--- src/rtl/fifo_wr_arbiter.sv ---
// fifo_wr_arbiter: round-robin sharing of one fifo write port among NREQ requesters.
// Define FIFO_WR_ARB_STATS_EN to add per-requester beat counters and a stall counter.
module fifo_wr_arbiter #(
   parameter int WIDTH     = 32,
   parameter int NREQ      = 4,
   parameter int MAX_BURST = 8,
   localparam int IDW      = (NREQ > 1) ? $clog2(NREQ) : 1
) (
   input  logic                  clock,
   input  logic                  reset,
   input  logic [NREQ-1:0]       req_valid,
   input  logic [NREQ-1:0]       req_last,
   input  logic [NREQ*WIDTH-1:0] req_data,
   output logic [NREQ-1:0]       req_ready,
   output logic [WIDTH-1:0]      fifo_wr_data,
   output logic                  fifo_wr_en,
   input  logic                  fifo_full,
   output logic                  grant_valid,
   output logic [IDW-1:0]        grant_id
`ifdef FIFO_WR_ARB_STATS_EN
   ,
   output logic [NREQ*32-1:0]    stat_beats,
   output logic [31:0]           stat_stall
`endif
);

   localparam int CW = $clog2(MAX_BURST) + 1;

   typedef enum logic {
      IDLE,
      GRANT
   } state_t;

   state_t         state_q, state_d;
   logic [IDW-1:0] owner_q, owner_d;
   logic [IDW-1:0] rr_ptr_q, rr_ptr_d;
   logic [CW-1:0]  beat_cnt_q, beat_cnt_d;

   logic           accept;
   logic           found_idle, found_next;
   logic [IDW-1:0] pick_idle, pick_next;
   logic [IDW-1:0] next_ptr;

   // Returns {found, index} of the first valid requester scanning from ptr with wrap.
   function automatic logic [IDW:0] pick(input logic [NREQ-1:0] valid, input logic [IDW-1:0] ptr);
      logic [IDW:0] res;
      int unsigned  idx;
      res = '0;
      for (int unsigned k = 0; k < NREQ; k++) begin
         idx = (32'(ptr) + k) % NREQ;
         if (!res[IDW] && valid[idx]) res = {1'b1, IDW'(idx)};
      end
      return res;
   endfunction

   always_comb begin
      state_d      = state_q;
      owner_d      = owner_q;
      rr_ptr_d     = rr_ptr_q;
      beat_cnt_d   = beat_cnt_q;
      accept       = 1'b0;
      req_ready    = '0;
      fifo_wr_en   = 1'b0;
      grant_valid  = 1'b0;
      fifo_wr_data = req_data[owner_q*WIDTH +: WIDTH];
      next_ptr     = (int'(owner_q) == NREQ - 1) ? '0 : owner_q + 1'b1;
      {found_idle, pick_idle} = pick(req_valid, rr_ptr_q);
      {found_next, pick_next} = pick(req_valid, next_ptr);

      case (state_q)
         IDLE: begin
            if (found_idle) begin
               state_d    = GRANT;
               owner_d    = pick_idle;
               beat_cnt_d = '0;
            end
         end
         GRANT: begin
            grant_valid        = 1'b1;
            accept             = req_valid[owner_q] & ~fifo_full;
            fifo_wr_en         = accept;
            req_ready[owner_q] = ~fifo_full;
            if (accept) beat_cnt_d = beat_cnt_q + 1'b1;
            if (!req_valid[owner_q] ||
                (accept && (req_last[owner_q] || beat_cnt_q == CW'(MAX_BURST - 1)))) begin
               rr_ptr_d   = next_ptr;
               beat_cnt_d = '0;
               // The scan from owner+1 only lands on the owner when nobody else is valid.
               if (found_next && pick_next != owner_q) owner_d = pick_next;
               else state_d = IDLE;
            end
         end
         default: state_d = IDLE;
      endcase
   end

   always_ff @(posedge clock or posedge reset) begin
      if (reset) begin
         state_q    <= IDLE;
         owner_q    <= '0;
         rr_ptr_q   <= '0;
         beat_cnt_q <= '0;
      end else begin
         state_q    <= state_d;
         owner_q    <= owner_d;
         rr_ptr_q   <= rr_ptr_d;
         beat_cnt_q <= beat_cnt_d;
      end
   end

   assign grant_id = owner_q;

`ifdef FIFO_WR_ARB_STATS_EN
   logic [NREQ-1:0][31:0] stat_beats_q, stat_beats_d;
   logic [31:0]           stat_stall_q, stat_stall_d;

   always_comb begin
      stat_beats_d = stat_beats_q;
      stat_stall_d = stat_stall_q;
      if (accept) stat_beats_d[owner_q] = stat_beats_q[owner_q] + 32'd1;
      if (grant_valid && req_valid[owner_q] && fifo_full) stat_stall_d = stat_stall_q + 32'd1;
   end

   always_ff @(posedge clock or posedge reset) begin
      if (reset) begin
         stat_beats_q <= '0;
         stat_stall_q <= '0;
      end else begin
         stat_beats_q <= stat_beats_d;
         stat_stall_q <= stat_stall_d;
      end
   end

   assign stat_beats = stat_beats_q;
   assign stat_stall = stat_stall_q;
`endif

endmodule

--- config.mk ---
export PLATFORM = asap7
export DESIGN_NAME = fifo_wr_arbiter
export DESIGN_NICKNAME = d
export VERILOG_FILES = /design/src/rtl/fifo_wr_arbiter.sv
export SDC_FILE = /design/constraint.sdc
export NUM_CORES = 1
export LEC_CHECK = 0
export CAP_MARGIN = 20
export CORE_MARGIN = 2
export CORE_UTILIZATION = 60
export CORNER = TC
export CTS_CLUSTER_DIAMETER = 30
export DETAILED_ROUTE_END_ITERATION = 6
export DONT_BUFFER_PORTS = 1
export PLACE_DENSITY_LB_ADDON = 0.3
export SLEW_MARGIN = 20
export SYNTH_ARGS = -nofsm -noshare
export SYNTH_HDL_FRONTEND = slang
export SYNTH_SLANG_ARGS = --single-unit
--- constraint.sdc ---
# times in ps, capacitances in fF
create_clock -name clock -period 300 [get_ports clock]
set_input_delay 60 -clock clock [delete_from_list [all_inputs] [get_ports clock]]
set_output_delay 60 -clock clock [all_outputs]
set_load 2 [all_outputs]
======== Word level (Yosys, flattened, before mapping) ========
Index checks and enable logic that the tools add are counted.
storage, ports and cells
  bits in registers ....................... 9
  input port bits ......................... 139
  output and inout port bits .............. 40
  logic and storage cells ................. 101
cells by class
  $add $sub $neg .......................... 8
  $lt $le $gt $ge ......................... 10
  eq/ne operators ......................... 7
  shift operators ......................... 1
  multiplexer cells ....................... 46
  bitwise gates (word level) .............. 4
  reduce and logical (&&, ||, !) cells .... 21
operator list
  kind                 number
  $shiftx 128x8->32    1
  $lt 2x3->1 const B   9
  $mux 3               8
  $bmux 1 s2           10
  $mux 1               16
  $mux 4               4
  $logic_and 1x1->1    9
  $add 2x2->2 const B  4
  $mux 2               4
  $pmux 4 s2           1
  $logic_not 1->1      7
  $add 2x1->2 const B  3
  $add 4x1->4 const B  1
  $and 4x4->4          1
  $eq 4x3->1 const B   1
  $ne 2x1->1 const B   2
  $pmux 2 s2           1
  $reduce_and 2->1     2
  $ne 3x1->1 const B   1
  $reduce_and 3->1     1
  $demux 1 s2          1
  $eq 2x1->1 const B   1
  $ge 2x1->1 const B   1
  $logic_or 1x1->1     2
  other kinds (5)      6

======== Depth between registers and ports, before layout ========
Gate-level depths: netlist of run 1.
  depth in word-level cells ............... 19
  gate-level depth with buffers ........... 8
  mapped depth without buffers ............ 6

======== Worst setup path after synthesis of run 1 ========
OpenSTA, ideal clock, no wires.
  path type ............................... reg-to-output
  from .................................... register owner_q[0], in the netlist grant_id[0]
  to ...................................... output port fifo_wr_data[25]
  arrival ................................. 230.6 ps
  path slack .............................. 9.4 ps
  stages on the path, launching flop included .. 9
  path buffers ............................ 4
  path through ............................ DFFASRHQNx1 -> BUFx6f -> INVx5 -> BUFx12f -> BUFx2 -> BUFx2 -> AO21x1 -> OR2x2 -> OA21x2
on the way
  longest elaborated chain between the ends .. 1
ends and longest elaborated chain
  item                    line  source
  from (decl)             35    logic [IDW-1:0] owner_q, owner_d;
  from (signal assigned)  105   owner_q <= owner_d;
  $shiftx 128x8->32       65    fifo_wr_data = req_data[owner_q*WIDTH +: WIDTH];
  to (decl)               15    output logic [WIDTH-1:0] fifo_wr_data,
Every way passes these cells.

======== Worst setup path in the final report of run 1 ========
  from .................................... register owner_q[0], in the netlist grant_id[0]
  to ...................................... output port fifo_wr_data[14]
The elaborated chain is that of the path after synthesis.

==> results of run 1 <==
[metal layers]
layer	GRT usage [%]	routed length, µm	vias up
M3	16.89	491	379
M4	8.149	242	107
M7	0	0	-
M6	0	0	0
M5	6.810	133	0
M2	17.12	332	1628
M1	-	-	1194
[cell families (layout without fill, tap and decap cells)]
group / after synthesis / count (layout)
AO/OA/AOI/OAI: 139 / 139
XOR/XNOR: 2 / 2
buffers and inverters: 45 / 50
flip-flops: 9 / 9
other: 1 / 9
AND/OR/NAND/NOR: 146 / 146
[cell usage in the layout, fill, tap and decap left out, types with 3 or more instances in the layout]
master       count
AND3x1           4
OR3x1            7
AND4x1           6
AND2x4          12
BUFx6f          12
OR4x1            8
BUFx2            4
DFFASRHQNx1      9
OA21x2          40
NOR2x1           3
AO221x1          3
BUFx3           12
INVx1           12
AND2x2          62
NAND2x1          8
OR2x2           35
TIEHIx1          9
AO21x1          82
BUFx12f          4
[final cells by class]
type                            count  area, µm²
Clock buffer                        4     0.2916
Fill cell                         308      15.47
Inverter                           15     0.7873
Multi-Input combinational cell    287      27.82
Sequential cell                     9      3.412
Tap cell                           54      1.575
Tie cell                            9     0.3937
Timing Repair Buffer               30      4.082
Timing Repair inverter              1     0.1021
[synthesized netlist by cell type (2+ instances only)]
cell         number  area share (%)
AO21x1           83              22
AND2x2           74              19
OA21x2           40              12
OR2x2            35             9.1
BUFx2            27             5.9
INVx1            12             1.6
DFFASRHQNx1       9              10
NAND2x1           8             2.1
OR4x1             8             2.4
OR3x1             7             1.8
AND4x1            6             1.8
AND3x1            5             1.3
AO221x1           3             1.3
NOR2x1            3            0.78
AO211x2           2             1.4
AO32x1            2            0.69
AOI21x1           2            0.69
INVx2             2            0.35
OA211x2           2            0.69
OAI21x1           2            0.69
[how the worst min path moves through the flow]
| stage | slack (ps) | cells past startpoint | to |
|---|---|---|---|
| after global placement | 63 | 1 | beat_cnt_q[2] |
| after detailed placement | 63 | 1 | beat_cnt_q[3] |
| after floorplan | 58 | 1 | beat_cnt_q[0] |
| after CTS | 18 | 1 | beat_cnt_q[3] |
| final | 18 | 1 | grant_id[0] |
| after global routing | 19 | 1 | beat_cnt_q[3] |
[where the power goes]
| part | leakage [µW] | internal (µW) | switching [µW] |
|---|---|---|---|
| Clock | 0.000273 | 13.5 | 12.8 |
| Sequential | 0.00153 | 52.6 | 20.0 |
| Combinational | 0.0325 | 506 | 425 |
| Total | 0.0343 | 572 | 458 |
[timing repair]
action,in CTS,in global routing
setup endpoints to repair,33,42
gates cloned,3,4
hold buffers,0,0
gates resized for setup,27,20
setup buffers,4,8
endpoints found under the hold margin,0,0
pin swaps,7,11
[through the flow]
step           std cells  total power [µW]  util (%)  area [µm²]  setup slack [ps]
3_3_place_gp         386             852.5     63.86       34.44             22.62
4_1_cts              397             952.1     67.72       36.52            -7.342
5_1_grt              409              1066     71.32       38.46            -18.39
3_5_place_dp         386             861.7     63.86       34.44             17.40
2_1_floorplan        350             809.5         -       33.99             9.435
6_report             409              1030     71.32       38.46            -12.60
[worst max-delay path: stages (launching register included)]
cell	delay (ps)
DFFASRHQNx1	69
BUFx3	33
BUFx6f	24
AND2x2	22
AO21x1	21
OR2x2	22
OA21x2	20
[registers in the layout, summed over array words and instances, names as in the netlist]
register    flops
rr_ptr_q        2
state_q         1
beat_cnt_q      4
grant_id        2
==> impl_metrics.yaml, run 1 <==
outcome:
  outcome: "finished with violations"
  violations: "setup timing"
cts:
  h-tree-depth: 1
  root_buffer: "BUFx2"
  cts_tree: "built"
  cts_buffer_depth: 2
  cts.sinks: 9
  numCtsBuffers: 3
  path_clk_slew_ps: 19
  clock_latency_ps: 40
global_routing:
  track_usage_pct: 9.812
  grt_pass1_wl_mm: 1.679
  overflow: 0
  grt_pass1_vias: 3033
  grt_max_degree: 50
finish:
  diodes: 0
  areaGrowthSynthToFinish_pct: 14.35
  layout-drive-gt1-share_pct: 55.49
  nNetsFinal: 495
route:
  via_per_inst: 8.088
  antenna_left: 0
  wire_per_inst_um: 2.934
  drtIter0Drc: 90
  num_vias: 3308
  drc_errors: 0
  drt-pass1-iter-count: 4
  drt-total-wl_mm: 1.200
pwr:
  p_per_area_nw_per_um2: 26770
  peakVddDrop_uv: 5712
  cellLeakagePower_uw: 0.03433
min_path:
  hold_path_class: "in2async"
floorplanning:
  rows: 27
  core_um2: 53.93
  initial_core_util_pct: 62.37
  die_h_um: 11.49
  die_x_um: 11.49
  ios: 179
  die_area_um2: 132.0
critical_path:
  critPathMaxFanout: 12
  cp-end-kind: "primary output"
  crit_type: "reg2out"
  critPathLaunch: "grant_id[0]"
  rr_worst_depth: 9
  required_ps: 240
  timing.rr.end: "grant_id[0]"
  r2r_start: "grant_id[0]"
  cp-endpoint: "fifo_wr_data[14]"
  critPathLaunchType: "register"
  arrival_ps: 253
  regToRegSetupSlack_ps: -7
sta:
  tightest_slew_ps: 80.69
  finClkSkew_ps: 3.037
  slew_violations: 0
  timing.fmax_mhz: 3199
  fin_crit_sh_pct: 104.2
  setup_slack_ps: -12.60
  hold_viol_final: 0
  holdWs_ps: 17.54
  final-setup-viol-count: 38
  final.min_clock_period_ps: 312.6
  fin_setup_tns_ps: -369.1
  rsz0062_at_grt: "yes"
  maxSlewHeadroom_pct: 74.78
yosys:
  synth_area_um2: 33.64
  ys_seq_elements: 9
  synth_comb_area_leader: "compound AO/OA/AOI/OAI gates"
  synth_fa_ha_area_share_pct: 0
  ys_types: 30
  synthSimpleGateAreaFrac_pct: 38.58
  syn_area_per_cell_um2: 0.09835
  syn_inst: 342
  synth_flop_cell: "DFFASRHQNx1"
  synth_compound_area_share_pct: 40.66
  ys_seq_area_share_pct: 10.14
  async_flop_share_pct: 100.0
  yosysWarningCount: 1
  synth_xor_area_share_pct: 0.9536
flow_run:
  drv_cap: 0
placed_design:
  port_buffers: 0
  place_congestion: 0.5821
  place_hpwl_um: 935.4
Note: power is estimated with default switching activity, not from simulation.
==> run 2, diff against run 1 <==
==> constraint.sdc (replaced) <==
# times in ps, capacitances in fF
create_clock -name clock -period 300 [get_ports clock]
set_input_delay 60 -clock clock [delete_from_list [all_inputs] [get_ports clock]]
set_output_delay 60 -clock clock [all_outputs]
set_load 0.5 [all_outputs]
==> run 2 against run 1 <==
  * The run still ends with setup timing unresolved
  * Via count shrank 3.3%
  * Maximum frequency grew 1.4%
  * Global-route usage shrank 0.087 points
  * Final cell count shrank 2.7%
==> impl_metrics.yaml, run 2 (synthesis gave the netlist of run 1 again) <==
cts:
  hold_buffers: 0
  cts_buffer_depth: 2
  cts_tree: "built"
  root_buffer: "BUFx2"
  cts.sinks: 9
  numCtsBuffers: 3
  path_clk_slew_ps: 20
  clock_latency_ps: 40
  h-tree-depth: 1
outcome:
  violations: "setup timing"
  outcome: "finished with violations"
pwr:
  clockPowerShare_pct: 2.9
  cellLeakagePower_uw: 0.03331
  p_per_area_nw_per_um2: 24630
  peakVddDrop_uv: 5213
  power.switching_uw: 385.2
  intPower_uw: 540.1
  power_frac_comb_pct: 89.5
  sequentialPowerShare_pct: 7.6
  p_sw_share_pct: 41.63
global_routing:
  track_usage_pct: 9.726
  grt_max_degree: 30
  overflow: 0
  grt_pass1_vias: 2899
  grt_pass1_wl_mm: 1.642
critical_path:
  crit_chain: "BUFx3 -> BUFx12f -> AND2x2 -> AO21x1 -> OR2x2 -> OA21x2"
  critPathMaxFanout: 13
  arrival_ps: 248
  required_ps: 240
  slowest_stage: "DFFASRHQNx1"
  critPathLaunchType: "register"
  crit_type: "reg2out"
  cp-end-kind: "primary output"
  cp_slowest_stage_delay_ps: 67
floorplanning:
  ios: 179
  rows: 27
  die_area_um2: 132.0
  initial_core_util_pct: 62.37
  die_h_um: 11.49
  die_x_um: 11.49
  core_um2: 53.93
finish:
  largest_reg_flops: 4
  fin_area_um2: 37.57
  final_cell_mix: "83 x AO21x1, 58 x AND2x2, 40 x OA21x2"
  final_cells: 398
  regMostFlops: "beat_cnt_q"
  layout-drive-gt1-share_pct: 53.49
  nNetsFinal: 484
  areaGrowthSynthToFinish_pct: 11.70
  fillers: 304
  layout_commonest_cell: "AO21x1"
  diodes: 0
sta:
  rsz0062_at_grt: "yes"
  hold_viol_final: 0
  timing.fmax_mhz: 3243
  final.min_clock_period_ps: 308.4
  maxSlewHeadroom_pct: 75.03
  finClkSkew_ps: 2.634
  slew_violations: 0
  setup_slack_ps: -8.399
  tightest_slew_ps: 79.92
  fin_crit_sh_pct: 102.8
  final-setup-viol-count: 32
  fin_setup_tns_ps: -207.1
  holdWs_ps: 16.65
placed_design:
  place_hpwl_um: 914.2
  placedInstanceArea_um2: 34.29
  port_buffers: 0
  dp.cells: 385
  preCtsSetupSlack_ps: 15.58
  place_congestion: 0.5654
flow_run:
  drv_cap: 0
route:
  drt-pass1-iter-count: 4
  drtIter0Drc: 108
  wl_m4_um: 223
  via_per_inst: 8.040
  wl_m2_um: 333
  antenna_left: 0
  drt-total-wl_mm: 1.153
  wire_per_inst_um: 2.897
  m3_length_um: 472
  drc_errors: 0
  num_vias: 3200
min_path:
  hold_path_class: "in2async"
-- run 2: cell count changes in the layout (fill, tap and decap cells not counted), sizes merged --
cell  delta
BUF     -11
-- run 2: through the flow --
step           util, %  power (µW)
2_1_floorplan        -       746.5
5_1_grt          69.67       961.5
6_report         69.67       925.4
4_1_cts          67.37       887.4
3_3_place_gp     63.58       785.6
3_5_place_dp     63.58       792.4
-- run 2: cell type report --
class	instances	area (µm²)	area share [%]
timing repair buffer	19	3.062	8.149
clock buffer	4	0.2916	0.7761
inverter	15	0.8311	2.212
multi-input combinational	287	27.92	74.31
tap	54	1.575	4.191
timing repair inverter	1	0.08748	0.2328
tie	9	0.3937	1.048
sequential	9	3.412	9.080
-- run 2: power groups by stage --
stage               Combinational (µW)  Clock (µW)  Sequential (µW)
floorplan                          681           0             65.6
global placement                   715           0             70.9
detailed placement                 722           0             70.7
CTS                                791        26.4             70.2
global route                       863        27.3             71.5
finish                             828        26.8             70.4
-- run 2: worst paths after layout --
kind,from,to,slack (ps),cells past startpoint
worst min-delay path,reset,beat_cnt_q[2],17,1
worst max register to register,grant_id[0],beat_cnt_q[1],0.3,8
worst min register to register,beat_cnt_q[3],beat_cnt_q[3],71,2
max in group asynchronous,reset,state_q,263,1
worst max-delay path,grant_id[0],fifo_wr_data[18],-8,6
min in group clock,req_valid[1],grant_id[1],46,3
-- run 2: per-layer routing --
metal	vias up	GRT usage [%]	share of wire [%]
M1	1172	-	-
M2	1577	17.29	29
M3	346	16.86	41
M4	105	7.701	19
M5	0	6.595	11
M6	0	0	0
M7	-	0	0
-- run 2: timing repair --
action | CTS | global route
cloned | 4 | 2
setup endpoints to repair | 32 | 40
endpoints found under the hold margin | 0 | 0
setup buffers | 2 | 2
resized for setup | 27 | 22
pin swaps | 1 | 11
-- run 2: critical path, delay by kind of cell (launching register included) --
| kind | cells | cell delay [ps] |
|---|---|---|
| AO/OA/AOI/OAI | 2 | 39 |
| flip-flops | 1 | 67 |
| AND/OR/NAND/NOR | 2 | 44 |
| buffers and inverters | 2 | 55 |
